## config.mk

```make
export PLATFORM = ihp-sg13g2
export DESIGN_NAME = instruction_fetch_unit
export DESIGN_NICKNAME = d
export VERILOG_FILES = /design/src/rtl/instruction_fetch_unit.sv
export SDC_FILE = /design/constraint.sdc
export NUM_CORES = 1
export LEC_CHECK = 0
export ABC_AREA = 1
export BUFFER_PORTS_ARGS = -buffer_cell sg13g2_buf_2
export CAP_MARGIN = 5
export CORE_UTILIZATION = 25
export CTS_CLUSTER_SIZE = 6
export DETAILED_ROUTE_END_ITERATION = 16
export PLACE_DENSITY = 0.48
export SETUP_SLACK_MARGIN = 0.2
export SYNTH_ARGS = -nofsm -noshare
export SYNTH_HDL_FRONTEND = slang
export SYNTH_SLANG_ARGS = --single-unit
```

## constraint.sdc

```tcl
create_clock -name clk_i -period 1.45 [get_ports clk_i]
set_input_delay 0 -clock clk_i [delete_from_list [all_inputs] [get_ports clk_i]]
set_output_delay 0 -clock clk_i [all_outputs]
set_load 0.01 [all_outputs]
```

## src/rtl/instruction_fetch_unit.sv

```systemverilog
// Instruction fetch stage.
// Owns the program counter, reads one instruction byte per cycle from a byte-wide memory with
// one-cycle read latency, assembles four bytes little-endian into a word, and offers it to the
// control unit over a valid/ready handshake. A branch redirect from downstream restarts fetch at
// the word-aligned target.
//
// Ports:
//   clk_i            clock, all state on rising edge
//   rst_ni           synchronous active-low reset
//   imem_addr_o      byte address to instruction memory (from registered state only)
//   imem_rdata_i     byte returned by memory one cycle after the address
//   instr_o          assembled instruction word
//   instr_pc_o       byte address of the first byte of instr_o
//   instr_valid_o    instr_o / instr_pc_o hold a complete instruction
//   instr_ready_i    control unit accepts instr_o this cycle
//   branch_valid_i   single-cycle redirect request
//   branch_target_i  redirect byte address (low bits forced to word alignment)
module instruction_fetch_unit #(
  parameter int unsigned WordSize           = 32,
  parameter int unsigned InstructDataLength = 8,
  parameter int unsigned InstructMemLength  = 64,
  localparam int unsigned PcW               = $clog2(InstructMemLength)
) (
  input  logic                          clk_i,
  input  logic                          rst_ni,
  output logic [PcW-1:0]                imem_addr_o,
  input  logic [InstructDataLength-1:0] imem_rdata_i,
  output logic [WordSize-1:0]           instr_o,
  output logic [PcW-1:0]                instr_pc_o,
  output logic                          instr_valid_o,
  input  logic                          instr_ready_i,
  input  logic                          branch_valid_i,
  input  logic [PcW-1:0]                branch_target_i
);

  localparam int unsigned Lanes = WordSize / InstructDataLength;
  localparam int unsigned IdxW  = $clog2(Lanes);

  typedef enum logic [1:0] {StFetch, StLast, StValid} state_e;

  state_e                                     state_q, state_d;
  logic [PcW-1:0]                             pc_q, pc_d;
  logic [IdxW-1:0]                            idx_q, idx_d;
  // Only lanes 0..Lanes-2 are buffered; the final byte goes straight into instr_q.
  logic [Lanes-2:0][InstructDataLength-1:0]   lanes_q, lanes_d;
  logic [WordSize-1:0]                        instr_q, instr_d;
  logic [PcW-1:0]                             instr_pc_q, instr_pc_d;
  logic [IdxW-1:0]                            lane_idx;

  // Byte issued on the previous edge lands in the lane one below the current index.
  assign lane_idx = idx_q - IdxW'(1);

  always_comb begin
    state_d    = state_q;
    pc_d       = pc_q;
    idx_d      = idx_q;
    lanes_d    = lanes_q;
    instr_d    = instr_q;
    instr_pc_d = instr_pc_q;

    unique case (state_q)
      StFetch: begin
        if (idx_q != '0) begin
          lanes_d[lane_idx] = imem_rdata_i;
        end
        if (idx_q == IdxW'(Lanes - 1)) begin
          idx_d   = '0;
          state_d = StLast;
        end else begin
          idx_d = idx_q + IdxW'(1);
        end
      end
      StLast: begin
        instr_d    = {imem_rdata_i, lanes_q};
        instr_pc_d = pc_q;
        state_d    = StValid;
      end
      StValid: begin
        if (instr_ready_i) begin
          pc_d    = pc_q + PcW'(Lanes);
          idx_d   = '0;
          state_d = StFetch;
        end
      end
      default: begin
        idx_d   = '0;
        state_d = StFetch;
      end
    endcase

    // Redirect wins over everything except reset; a coincident handshake still counts as taken.
    if (branch_valid_i) begin
      pc_d    = branch_target_i & ~PcW'(Lanes - 1);
      idx_d   = '0;
      state_d = StFetch;
    end
  end

  always_ff @(posedge clk_i) begin
    if (!rst_ni) begin
      state_q    <= StFetch;
      pc_q       <= '0;
      idx_q      <= '0;
      lanes_q    <= '0;
      instr_q    <= '0;
      instr_pc_q <= '0;
    end else begin
      state_q    <= state_d;
      pc_q       <= pc_d;
      idx_q      <= idx_d;
      lanes_q    <= lanes_d;
      instr_q    <= instr_d;
      instr_pc_q <= instr_pc_d;
    end
  end

  // Outside FETCH the address parks on the last byte of the current word.
  always_comb begin
    if (state_q == StFetch) begin
      imem_addr_o = pc_q + PcW'(idx_q);
    end else begin
      imem_addr_o = pc_q + PcW'(Lanes - 1);
    end
  end

  assign instr_o       = instr_q;
  assign instr_pc_o    = instr_pc_q;
  assign instr_valid_o = (state_q == StValid);

endmodule

```

## Yosys cells after proc, flatten, opt, wreduce, memory -nomap -nowiden

Index checks and enable logic that the tools add are counted.

- $add $sub $neg: 5
- Bitwise gates (word level): 2
- Equality and inequality tests: 5
- Reductions and logical operators: 11
- Muxes and demuxes: 12
- Order comparisons: 2

Operators with widths:

| kind | number |
|---|---|
| $bwmux 24 | 1 |
| $mux 6 | 4 |
| $demux 8 s2 | 1 |
| $pmux 2 s3 | 2 |
| $reduce_and 2->1 | 5 |
| $mux 8 | 1 |
| $add 6x2->6 | 1 |
| $add 6x2->6 const B | 1 |
| $add 6x3->6 const B | 1 |
| $mux 2 | 3 |
| $reduce_bool 2->1 | 3 |
| $eq 2x2->1 const B | 2 |
| $lt 2x3->1 const B | 1 |
| $add 2x1->2 const B | 1 |
| $eq 2x1->1 const B | 1 |
| $ge 2x1->1 const B | 1 |
| $logic_not 2->1 | 1 |
| $ne 2x1->1 const B | 1 |
| $ne 2x2->1 const B | 1 |
| $not 1->1 | 2 |
| $reduce_or 2->1 | 1 |
| $sub 2x1->2 const B | 1 |
| $logic_and 1x1->1 | 1 |

- Output and inout port bits: 45
- Flip-flop bits (word level): 72
- Logic and storage cells: 46

## Longest topological paths before layout

Gate-level depths: netlist (run 1).

- Word-level depth: 6
- Gate-level depth with buffers: 7
- Gate-level depth less buffers: 7

## Worst setup path before layout (run 1)

Ideal clock, no wire load.

- Kind: flip-flop to flip-flop
- From: register state_q[0]
- To: register lanes_q[22] (netlist bit)
- Data required time: 1.328 ns
- Data arrival time: 0.664 ns
- Period minus slack after synthesis: 0.787 ns
- Library setup time: 0.122 ns
- Buffers on the path: 2
- Stages on the path, launching flop included: 7
- Path slack: 0.663 ns
- Path through: dfrbpq_1 > nor2_2 > nand3_1 > buf_4 > buf_8 > o21ai_1 > a21oi_1

- Longest elaborated chain between the ends: 2

Ends and longest elaborated chain:

| item | RTL line | source |
|---|---|---|
| start, declared | 41 | `state_e state_q, state_d;` |
| start signal, assigned | 101 | `state_q <= StFetch;` |
| start signal, assigned | 108 | `state_q <= state_d;` |
| $logic_not 2->1 | 61 | `unique case (state_q)` |
| $reduce_and 2->1 (no source line) | -- |  |
| end signal, assigned | 111 | `lanes_q <= lanes_d;` |
| end, declared | 45 | `logic [Lanes-2:0][InstructDataLength-1:0] lanes_q, lanes_d;` |

Every way passes these cells.
A chain may end at the register's enable or synchronous reset.

## Worst setup path in the final report (run 1)

- From: register state_q[0]
- To: register pc_q[2]

- Longest elaborated chain between the ends: 3

Ends and longest elaborated chain:

| item | RTL line | source |
|---|---|---|
| $eq 2x2->1 | 61 |  |
| $reduce_bool 2->1 (no source line) | -- |  |
| $reduce_and 2->1 (no source line) | -- |  |
| end signal, assigned | 109 | `pc_q <= pc_d;` |
| end, declared | 42 | `logic [PcW-1:0] pc_q, pc_d;` |

Every way passes these cells.

==> impl_metrics.ini, run 1 <==
[yosys]
instance_count_of_the_mapped_netlist = 308
ys_seq_elements = 68
yosysUniqueCellTypes = 20
synth.yosys.warnings = 1
synthesis.area_um2 = 5350
postSynthAreaPerCell_um2 = 17.4
synth_sequential_area_ratio = 0.623

[clock_tree]
clk_latency_ps = 290
clock_path_buffers = 2
clock-sinks = 68
clock_tree_from_tritoncts = built
tritoncts.num_buffers = 17
htree_num_levels = 4
worst_setup_hold_path_clk_slew_ps = 30
clockRootBuffer = buf_8

[timing]
slew_headroom = 0.902
rsz_0062_raised_after_global_routing = false
timing_worst_slew_pin_value_ps = 246
final_worst_path_cycle_share = 0.745
timing.final.setup_violations = 0
final_critical_path_required_period_ps = 1080
max_fanout_violation_count = 1
worst_slack_ps = 369
fin_skew_ps = 4.66
hold_viol_final = 0
achievable-frequency_mhz = 925
setup_tns_ps = 0
report.final.slew_viol_count = 0

[critical_path]
critical-path-slowest-cell = dlygate4sd3_1
worstPathCellList = inv_2 -> nand3_1 -> buf_4 -> nor2_1 -> a21oi_1 -> dlygate4sd3_1 -> a21oi_1
critical_path.max_fanout = 4
worst_path_most_repeated_cell = a21oi_1
worst_path_required_time_ps = 1620
setup.worst_path.end_class = flop
maximum_single_stage_delay_on_the_critical_path_ps = 390
crit_type = reg2reg
worst_r2r_path_depth = 7
worst_ep_arrival_time_ps = 1250
start_kind = flop

[hold_path]
min-delay-path-class = in2reg
holdPathStages = 4

[placed_design]
port-buffer-count = 58
detailed_place_hpwl_mm = 8.09
pre_cts_ws_ps = 393
place_area_um2 = 6410
place_congestion = 0.489

[detailed_routing]
routed_via_density = 4.82
drt-total-wl_mm = 10.5
detail_route.wl_per_cell_um = 21.2
post_route_drc = 0
route.vias.total = 2388
drt_first_iter_violations = 86
firstDrtPassIters = 4
antenna_violating_nets_post_route = 0

[pwr]
pwr_density_cell_nw_per_um2 = 684
ir_worst_vdd_v = 0.00738
total_leakage_power_uw = 0.883

[cells_and_area]
register_area_um2 = 3330
nNetsFinal = 503
area_growth_syn_to_layout_pct = 39.7
layout-drive-gt1-share = 0.170
final_design_area_no_fill_um2 = 7480
multi_input_area_um2 = 1510
final_cell_mix = dfrbpq_1 (68), tiehi (68), a21oi_1 (66)
fillerInstances = 1364
antenna_cells_inserted = 0

[global_routing]
number_of_global_route_vias_before_repair = 2517
grt.total_usage = 0.0453
grt_antenna_before_repair = 0
grt_max_degree = 17
grt_first_pass_wirelength_mm = 16.2
globalRouteOverflowTotal = 0

[floorplan]
die-area_um2 = 32900
floorplan.rows = 38
die_width_um = 181
n_tap_cell = 0
io_pins = 63
die_h_um = 181
core_box_area_um2 = 21000
initial_utilization = 0.255

[run_status]
violations_in_the_final_reports = max-fanout violations
outcome = finished, violations left

[run]
maxCapViolations = 0
worst paths after layout:
kind | from | end | slack, ps
hold / removal | rst_ni | instr_o[2] | 10
setup / recovery | state_q[0] | pc_q[2] | 370
hold reg to reg | instr_o[29] | instr_o[29] | 280
setup reg to reg | state_q[0] | pc_q[2] | 370
cell usage after synthesis:
library cell	n	area share
tielo	1	0.0014
tiehi	1	0.0014
buf_8	3	0.013
a21oi_1	66	0.11
inv_2	1	0.0014
nor3_1	1	0.0017
nand2_2	1	0.0020
inv_1	43	0.044
nor2_1	9	0.012
nand3_1	8	0.014
nand2_1	18	0.024
buf_1	9	0.012
dfrbpq_1	68	0.62
o21ai_1	62	0.11
nor2_2	3	0.0061
buf_2	7	0.012
nor2b_1	2	0.0034
buf_4	3	0.0081
nand2b_1	1	0.0017
inv_4	1	0.0020
area by class of cell:
type | instances | share of cell area
clock buffers | 17 | 0.100
clock inverters | 12 | 0.00874
inverters | 45 | 0.0337
multi-input cells | 171 | 0.202
flip-flops and latches | 68 | 0.446
tie cells | 70 | 0.0679
repair buffers | 112 | 0.142
stage by stage:
| stage | std cells | hold slack (ps) | total power [uW] | util |
|---|---|---|---|---|
| 4_1_cts | 493 | 4.00 | 5180 | 0.356 |
| 3_5_place_dp | 450 | 218 | 2770 | 0.306 |
| 6_report | 495 | 14.4 | 5110 | 0.357 |
| 2_1_floorplan | 376 | 137 | 2710 | - |
| 5_1_grt | 495 | 22.1 | 5270 | 0.357 |
| 3_3_place_gp | 450 | 225 | 2770 | 0.306 |
worst max-delay path: cells and delay by family (launching register included):
| family | cells | cell delay, ps |
|---|---|---|
| DFF | 1 | 210 |
| AOI/OAI and AO/OA | 2 | 100 |
| buffers and inverters | 3 | 530 |
| and+or+nand+nor | 2 | 130 |
what timing repair did:
item	in CTS	in global routing
resized for setup	0	0
endpoints found under the setup margin	0	1
endpoints found under the hold margin	37	0
setup buffers	0	2
hold buffers	14	0
state kept, by name, summed over array words and instances (netlist names):
signal	count
instr_pc_o	4
idx_q	2
instr_o	32
lanes_q	24
state_q	2
pc_q	4
routing by layer:
| layer | global-route usage | vias to the layer above | share of wire | wire (um) |
|---|---|---|---|---|
| Metal1 | - | 1368 | - | - |
| Metal2 | 0.112 | 1003 | 0.55 | 5740 |
| Metal3 | 0.0732 | 17 | 0.44 | 4640 |
| Metal4 | 0 | 0 | 0.011 | 115 |
| Metal5 | 0 | - | 0 | 0 |
power by group:
group / internal (uW) / total (uW) / switching [uW]
Sequential: 2590 / 2600 / 11.4
Clock: 1670 / 2340 / 668
Combinational: 66.3 / 172 / 106
Total: 4330 / 5110 / 784
cell families after synthesis:
kind of cell           synth area share
AND/OR/NAND/NOR                  0.0651
AO/OA/AOI/OAI                     0.217
buffers and inverters            0.0926
flip-flops                        0.623
other                           0.00271
Note: power is estimated with default switching activity, not from simulation.
==> inputs of run 2 (changes only) <==
Clock period 1.45 ns to 1.1 ns, I/O delays scaled along.
==> run 2 against run 1 <==
The flow still finishes with violations (max-fanout violations). Via count up 0.96%. Core utilization up 0.98 points. Sequential power up 32%. Design area up 2.7%. Sequential share of layout area down 1.1 points. Critical path depth down 1. Final cell count up 1.6%. First-iteration DRC count up 4.7%. Die area unchanged. Clock power up 32%. Clock skew about the same. Largest power group unchanged.
==> impl_metrics.ini, run 2 (synthesis gave the netlist of run 1 again) <==
[run_status]
outcome = finished, violations left
violations_in_the_final_reports = max-fanout violations

[clock_tree]
worst_setup_hold_path_clk_slew_ps = 30
clock-sinks = 68
clockRootBuffer = buf_8
htree_num_levels = 4
clock_path_buffers = 2
clock_tree_from_tritoncts = built
clk_latency_ps = 300
tritoncts.num_buffers = 17

[floorplan]
n_tap_cell = 0
initial_utilization = 0.255
io_pins = 63
core_box_area_um2 = 21000
die_h_um = 181
floorplan.rows = 38
die-area_um2 = 32900
die_width_um = 181

[timing]
achievable-frequency_mhz = 1140
slew_headroom = 0.931
setup_tns_ps = 0
timing.final.setup_violations = 0
report.final.slew_viol_count = 0
final_worst_path_cycle_share = 0.800
fin_skew_ps = 4.90
max_fanout_violation_count = 1
final_critical_path_required_period_ps = 880
hold_viol_final = 0
timing_worst_slew_pin_value_ps = 172
rsz_0062_raised_after_global_routing = true
worst_hold_margin_ps = 285

[detailed_routing]
drt_first_iter_violations = 90
routed_via_density = 4.79
drt-total-wl_mm = 10.4
route.vias.total = 2411
post_route_drc = 0
antenna_violating_nets_post_route = 0
firstDrtPassIters = 4
detail_route.wl_per_cell_um = 20.7

[cells_and_area]
area_growth_syn_to_layout_pct = 43.6
fillerInstances = 1370
finalCoreUtilization = 0.367
largest_register_ff_count = 32
final_cell_mix = buf_2 (69), tiehi (68), a21oi_1 (66), dfrbpq_1 (66), o21ai_1 (62)
antenna_cells_inserted = 0
multi_input_area_um2 = 1510
register_area_um2 = 3330
layout.cells.most_common = buf_2
nNetsFinal = 511
layout-drive-gt1-share = 0.209

[global_routing]
grt_first_pass_wirelength_mm = 16.0
globalRouteOverflowTotal = 0
grt_max_degree = 17
number_of_global_route_vias_before_repair = 2471
grt_antenna_before_repair = 0
grt.total_usage = 0.0448

[critical_path]
critical_path.max_fanout = 5
worst_path_required_time_ps = 1280
regToRegSetupSlack_ps = 220
worst_r2r_path_depth = 6
crit_type = reg2reg
worst_ep_arrival_time_ps = 1060
setup.worst_path.end_class = flop
crit-reg2reg-launch = state_q[0]
start_kind = flop
r2r_end = lanes_q[10]

[hold_path]
hold_end = instr_o[30]
min-delay-path-class = reg2reg
hp-start = instr_o[30]
holdPathStages = 2

[placed_design]
port-buffer-count = 58
place_congestion = 0.485
detailed_place_hpwl_mm = 7.96

[pwr]
pwr_density_cell_nw_per_um2 = 879
totalPowerFinal_uw = 6760
total_leakage_power_uw = 0.873
ir_worst_vdd_v = 0.00905

[run]
maxCapViolations = 0
## run 2: changes by cell type in the layout (fill, tap and decap cells not counted), sizes merged
cell / change
buf: +6
dlygate4sd3: +2
## run 2: critical path: stages, from the launching register on
cell and delay, ps:
dfrbpq_2 200, nor2_2 100, nand3_1 110, buf_2 120, buf_2 90, o21ai_1 110
a21oi_1 50
## run 2: cell type report
type / instances / share of cell area
clock buffers: 17 / 0.0975
multi-input cells: 171 / 0.197
inverters: 45 / 0.0328
tie cells: 70 / 0.0661
clock inverters: 12 / 0.00850
flip-flops and latches: 68 / 0.434
repair buffers: 120 / 0.164
## run 2: how the worst max path moves through the flow
stage               startpoint          end  cells after the start  slack [ps]
floorplan           state_q[0]  lanes_q[22]                      6         310
global placement    state_q[0]  lanes_q[18]                      5         150
detailed placement  state_q[0]  lanes_q[23]                      5         120
CTS                 state_q[1]  instr_o[24]                      6         200
global route        state_q[1]   lanes_q[0]                      5         150
finish              state_q[0]  lanes_q[10]                      6         220
## run 2: timing repair
action | CTS | global route
endpoints found under the setup margin | 19 | 54
setup buffers | 5 | 8
pin swaps | 1 | 7
hold buffers | 16 | 0
resized for setup | 3 | 19
endpoints found under the hold margin | 37 | 0
## run 2: power by group
| part | switching (uW) | internal [uW] |
|---|---|---|
| registers | 14.7 | 3410 |
| clock network | 882 | 2210 |
| logic | 141 | 98.9 |
## run 2: metrics by stage
step / instance area [um^2] / instances / setup slack (ps)
final: 7680 / 503 / 220
after global routing: 7680 / 503 / 146
after CTS: 7530 / 495 / 204
after detailed placement: 6410 / 445 / 124
after global placement: 6410 / 445 / 150
after floorplan: 5840 / 376 / 313
## run 2: per-layer routing
| metal | wire (um) | track usage | share of wire | up-vias |
|---|---|---|---|---|
| Metal5 | 0 | 0 | 0 | - |
| Metal4 | 154 | 0 | 0.015 | 0 |
| Metal3 | 4690 | 0.0759 | 0.45 | 19 |
| Metal2 | 5580 | 0.106 | 0.54 | 1001 |
| Metal1 | - | - | - | 1391 |
==> inputs of run 3 (changes only) <==
Settings changed: PLACE_DENSITY 0.48 to 0.49.
Clock period 1.1 ns to 0.8 ns, I/O delays scaled along.
==> run 3 against run 2 <==
The flow finishes with violations (max-fanout violations, negative setup slack). Clock skew up 4.7 ps. Final cell count up 9.1%. Design area up 16%. Setup slack worse by 320 ps. Combinational power up 72%. Highest routed layer unchanged. Critical path type unchanged. Register-to-register slack worse by 320 ps. Critical endpoint is now instr_o[7]. Critical path depth up 2.
==> impl_metrics.ini, run 3 (synthesis gave the netlist of run 1 again) <==
[cells_and_area]
antenna_cells_inserted = 0
area_growth_syn_to_layout_pct = 66.4
layout.cells.most_common = tiehi
layout-drive-gt1-share = 0.310
largest_register_ff_count = 32
finalCoreUtilization = 0.425
final_cell_mix = tiehi (68), o21ai_1 (62), buf_1 (54)
nNetsFinal = 557

[pwr]
portion_of_total_power_attributed_to_sequential_cells = 0.501
switching_share = 0.160
cell_internal_pwr_uw = 7920
total_leakage_power_uw = 0.830
power.combinational.fraction = 0.044
pwr_density_cell_nw_per_um2 = 1060
ir_worst_vdd_v = 0.0314
power_frac_clock = 0.456
power.switching_uw = 1510

[detailed_routing]
drt_first_iter_violations = 108
firstDrtPassIters = 4
route.vias.total = 2636
post_route_drc = 0
antenna_violating_nets_post_route = 0
detail_route.wl_per_cell_um = 21.6
routed_via_density = 4.80
drt-total-wl_mm = 11.9

[global_routing]
grt_max_degree = 17
number_of_global_route_vias_before_repair = 2790
globalRouteOverflowTotal = 0
grt_antenna_before_repair = 0
grt_first_pass_wirelength_mm = 18.4
grt.total_usage = 0.0503

[timing]
report.final.slew_viol_count = 0
timing_worst_slew_pin_value_ps = 185
worst_hold_margin_ps = 7.15
slew_headroom = 0.926
achievable-frequency_mhz = 1120
setup_tns_ps = -3980
max_fanout_violation_count = 1
timing.final.setup_violations = 69
worst_slack_ps = -95.9
hold_viol_final = 0
final_critical_path_required_period_ps = 896
fin_skew_ps = 9.62
rsz_0062_raised_after_global_routing = true
final_worst_path_cycle_share = 1.12

[critical_path]
worst_ep_arrival_time_ps = 1060
crit_type = reg2reg
critical_path.max_fanout = 8
critical-path-slowest-cell = dfrbpq_2
maximum_single_stage_delay_on_the_critical_path_ps = 200
timing.critical_path.buf_inv = 5
start_kind = flop
worstPathCellList = buf_8 -> inv_8 -> nand2_2 -> inv_4 -> buf_16 -> buf_16 -> o21ai_1 -> a21oi_1
worst_path_most_repeated_cell = buf_16
cp_top_family = buffers and inverters
setup.worst_path.end_class = flop
worst_path_required_time_ps = 970

[clock_tree]
tritoncts.num_buffers = 17
clock_tree_from_tritoncts = built
worst_setup_hold_path_clk_slew_ps = 30
clock-sinks = 68
clk_latency_ps = 300
clockRootBuffer = buf_8
clock_path_buffers = 2
htree_num_levels = 4

[floorplan]
n_tap_cell = 0
die_width_um = 181
initial_utilization = 0.255
io_pins = 63
die-area_um2 = 32900
core_box_area_um2 = 21000
floorplan.rows = 38
die_h_um = 181

[placed_design]
detailed_place_hpwl_mm = 8.64
port-buffer-count = 58
place_congestion = 0.492
pre_cts_ws_ps = -71.7

[run_status]
outcome = finished, violations left
violations_in_the_final_reports = max-fanout violations, negative setup slack

[hold_path]
min-delay-path-class = in2reg

[run]
maxCapViolations = 0
## run 3: cell types whose count changed in the layout (fill, tap and decap cells not counted), moves of 2 or more
cell	change
a21oi_1	-13
a21oi_2	+13
buf_1	+29
buf_16	+9
buf_2	-16
buf_8	+27
dfrbpq_1	-21
dfrbpq_2	+21
dlygate4sd3_1	-3
inv_1	-2
nand2_1	-4
nand2_2	+4
nor2_1	-4
nor2_2	+4
## run 3: final timing paths
| kind | from | end | slack, ps | cells past startpoint |
|---|---|---|---|---|
| setup / recovery | state_q[1] | instr_o[7] | -100 | 8 |
| hold / removal | branch_valid_i | pc_q[4] | 7 | 5 |
| setup reg to reg | state_q[1] | instr_o[7] | -100 | 8 |
| hold reg to reg | lanes_q[22] | instr_o[22] | 290 | 2 |
## run 3: worst min-delay path: stages
cell,delay (ps)
buf_2,90
nand2_1,40
nand2_1,40
nor2_1,50
nor2_1,30
## run 3: cell type report
cell class | instances | area (um^2)
fillers | 1290 | 12100
flip-flops and latches | 68 | 3370
repair buffers | 166 | 2320
multi-input cells | 171 | 1620
clock buffers | 17 | 749
tie cells | 70 | 508
inverters | 45 | 267
clock inverters | 12 | 65.3
## run 3: power groups by stage
stage	Sequential (uW)	Combinational, uW	Clock (uW)
after CTS	4720	399	4370
final	4720	412	4300
after floorplan	4750	173	0
after global routing	4720	464	4530
after detailed placement	4750	308	0
after global placement	4750	306	0
## run 3: what timing repair did
| action | CTS | global route |
|---|---|---|
| hold endpoints to repair | 36 | 0 |
| setup buffers | 23 | 18 |
| hold buffers | 13 | 0 |
| pin swaps | 6 | 14 |
| resized for setup | 49 | 49 |
| endpoints found under the setup margin | 83 | 99 |
## run 3: through the flow
step                cell area [um^2]  total power [uW]  std cells
floorplan                       5940              4920        376
global route                    8900              9720        549
global placement                6810              5050        466
finish                          8900              9430        549
detailed placement              6810              5060        466
CTS                             8370              9490        531
## run 3: layer usage
metal / global-route usage / wire length [um] / vias up
Metal1: - / - / 1486
Metal2: 0.125 / 6700 / 1138
Metal3: 0.0807 / 5130 / 12
Metal4: 0 / 57 / 0
Metal5: 0 / 0 / -
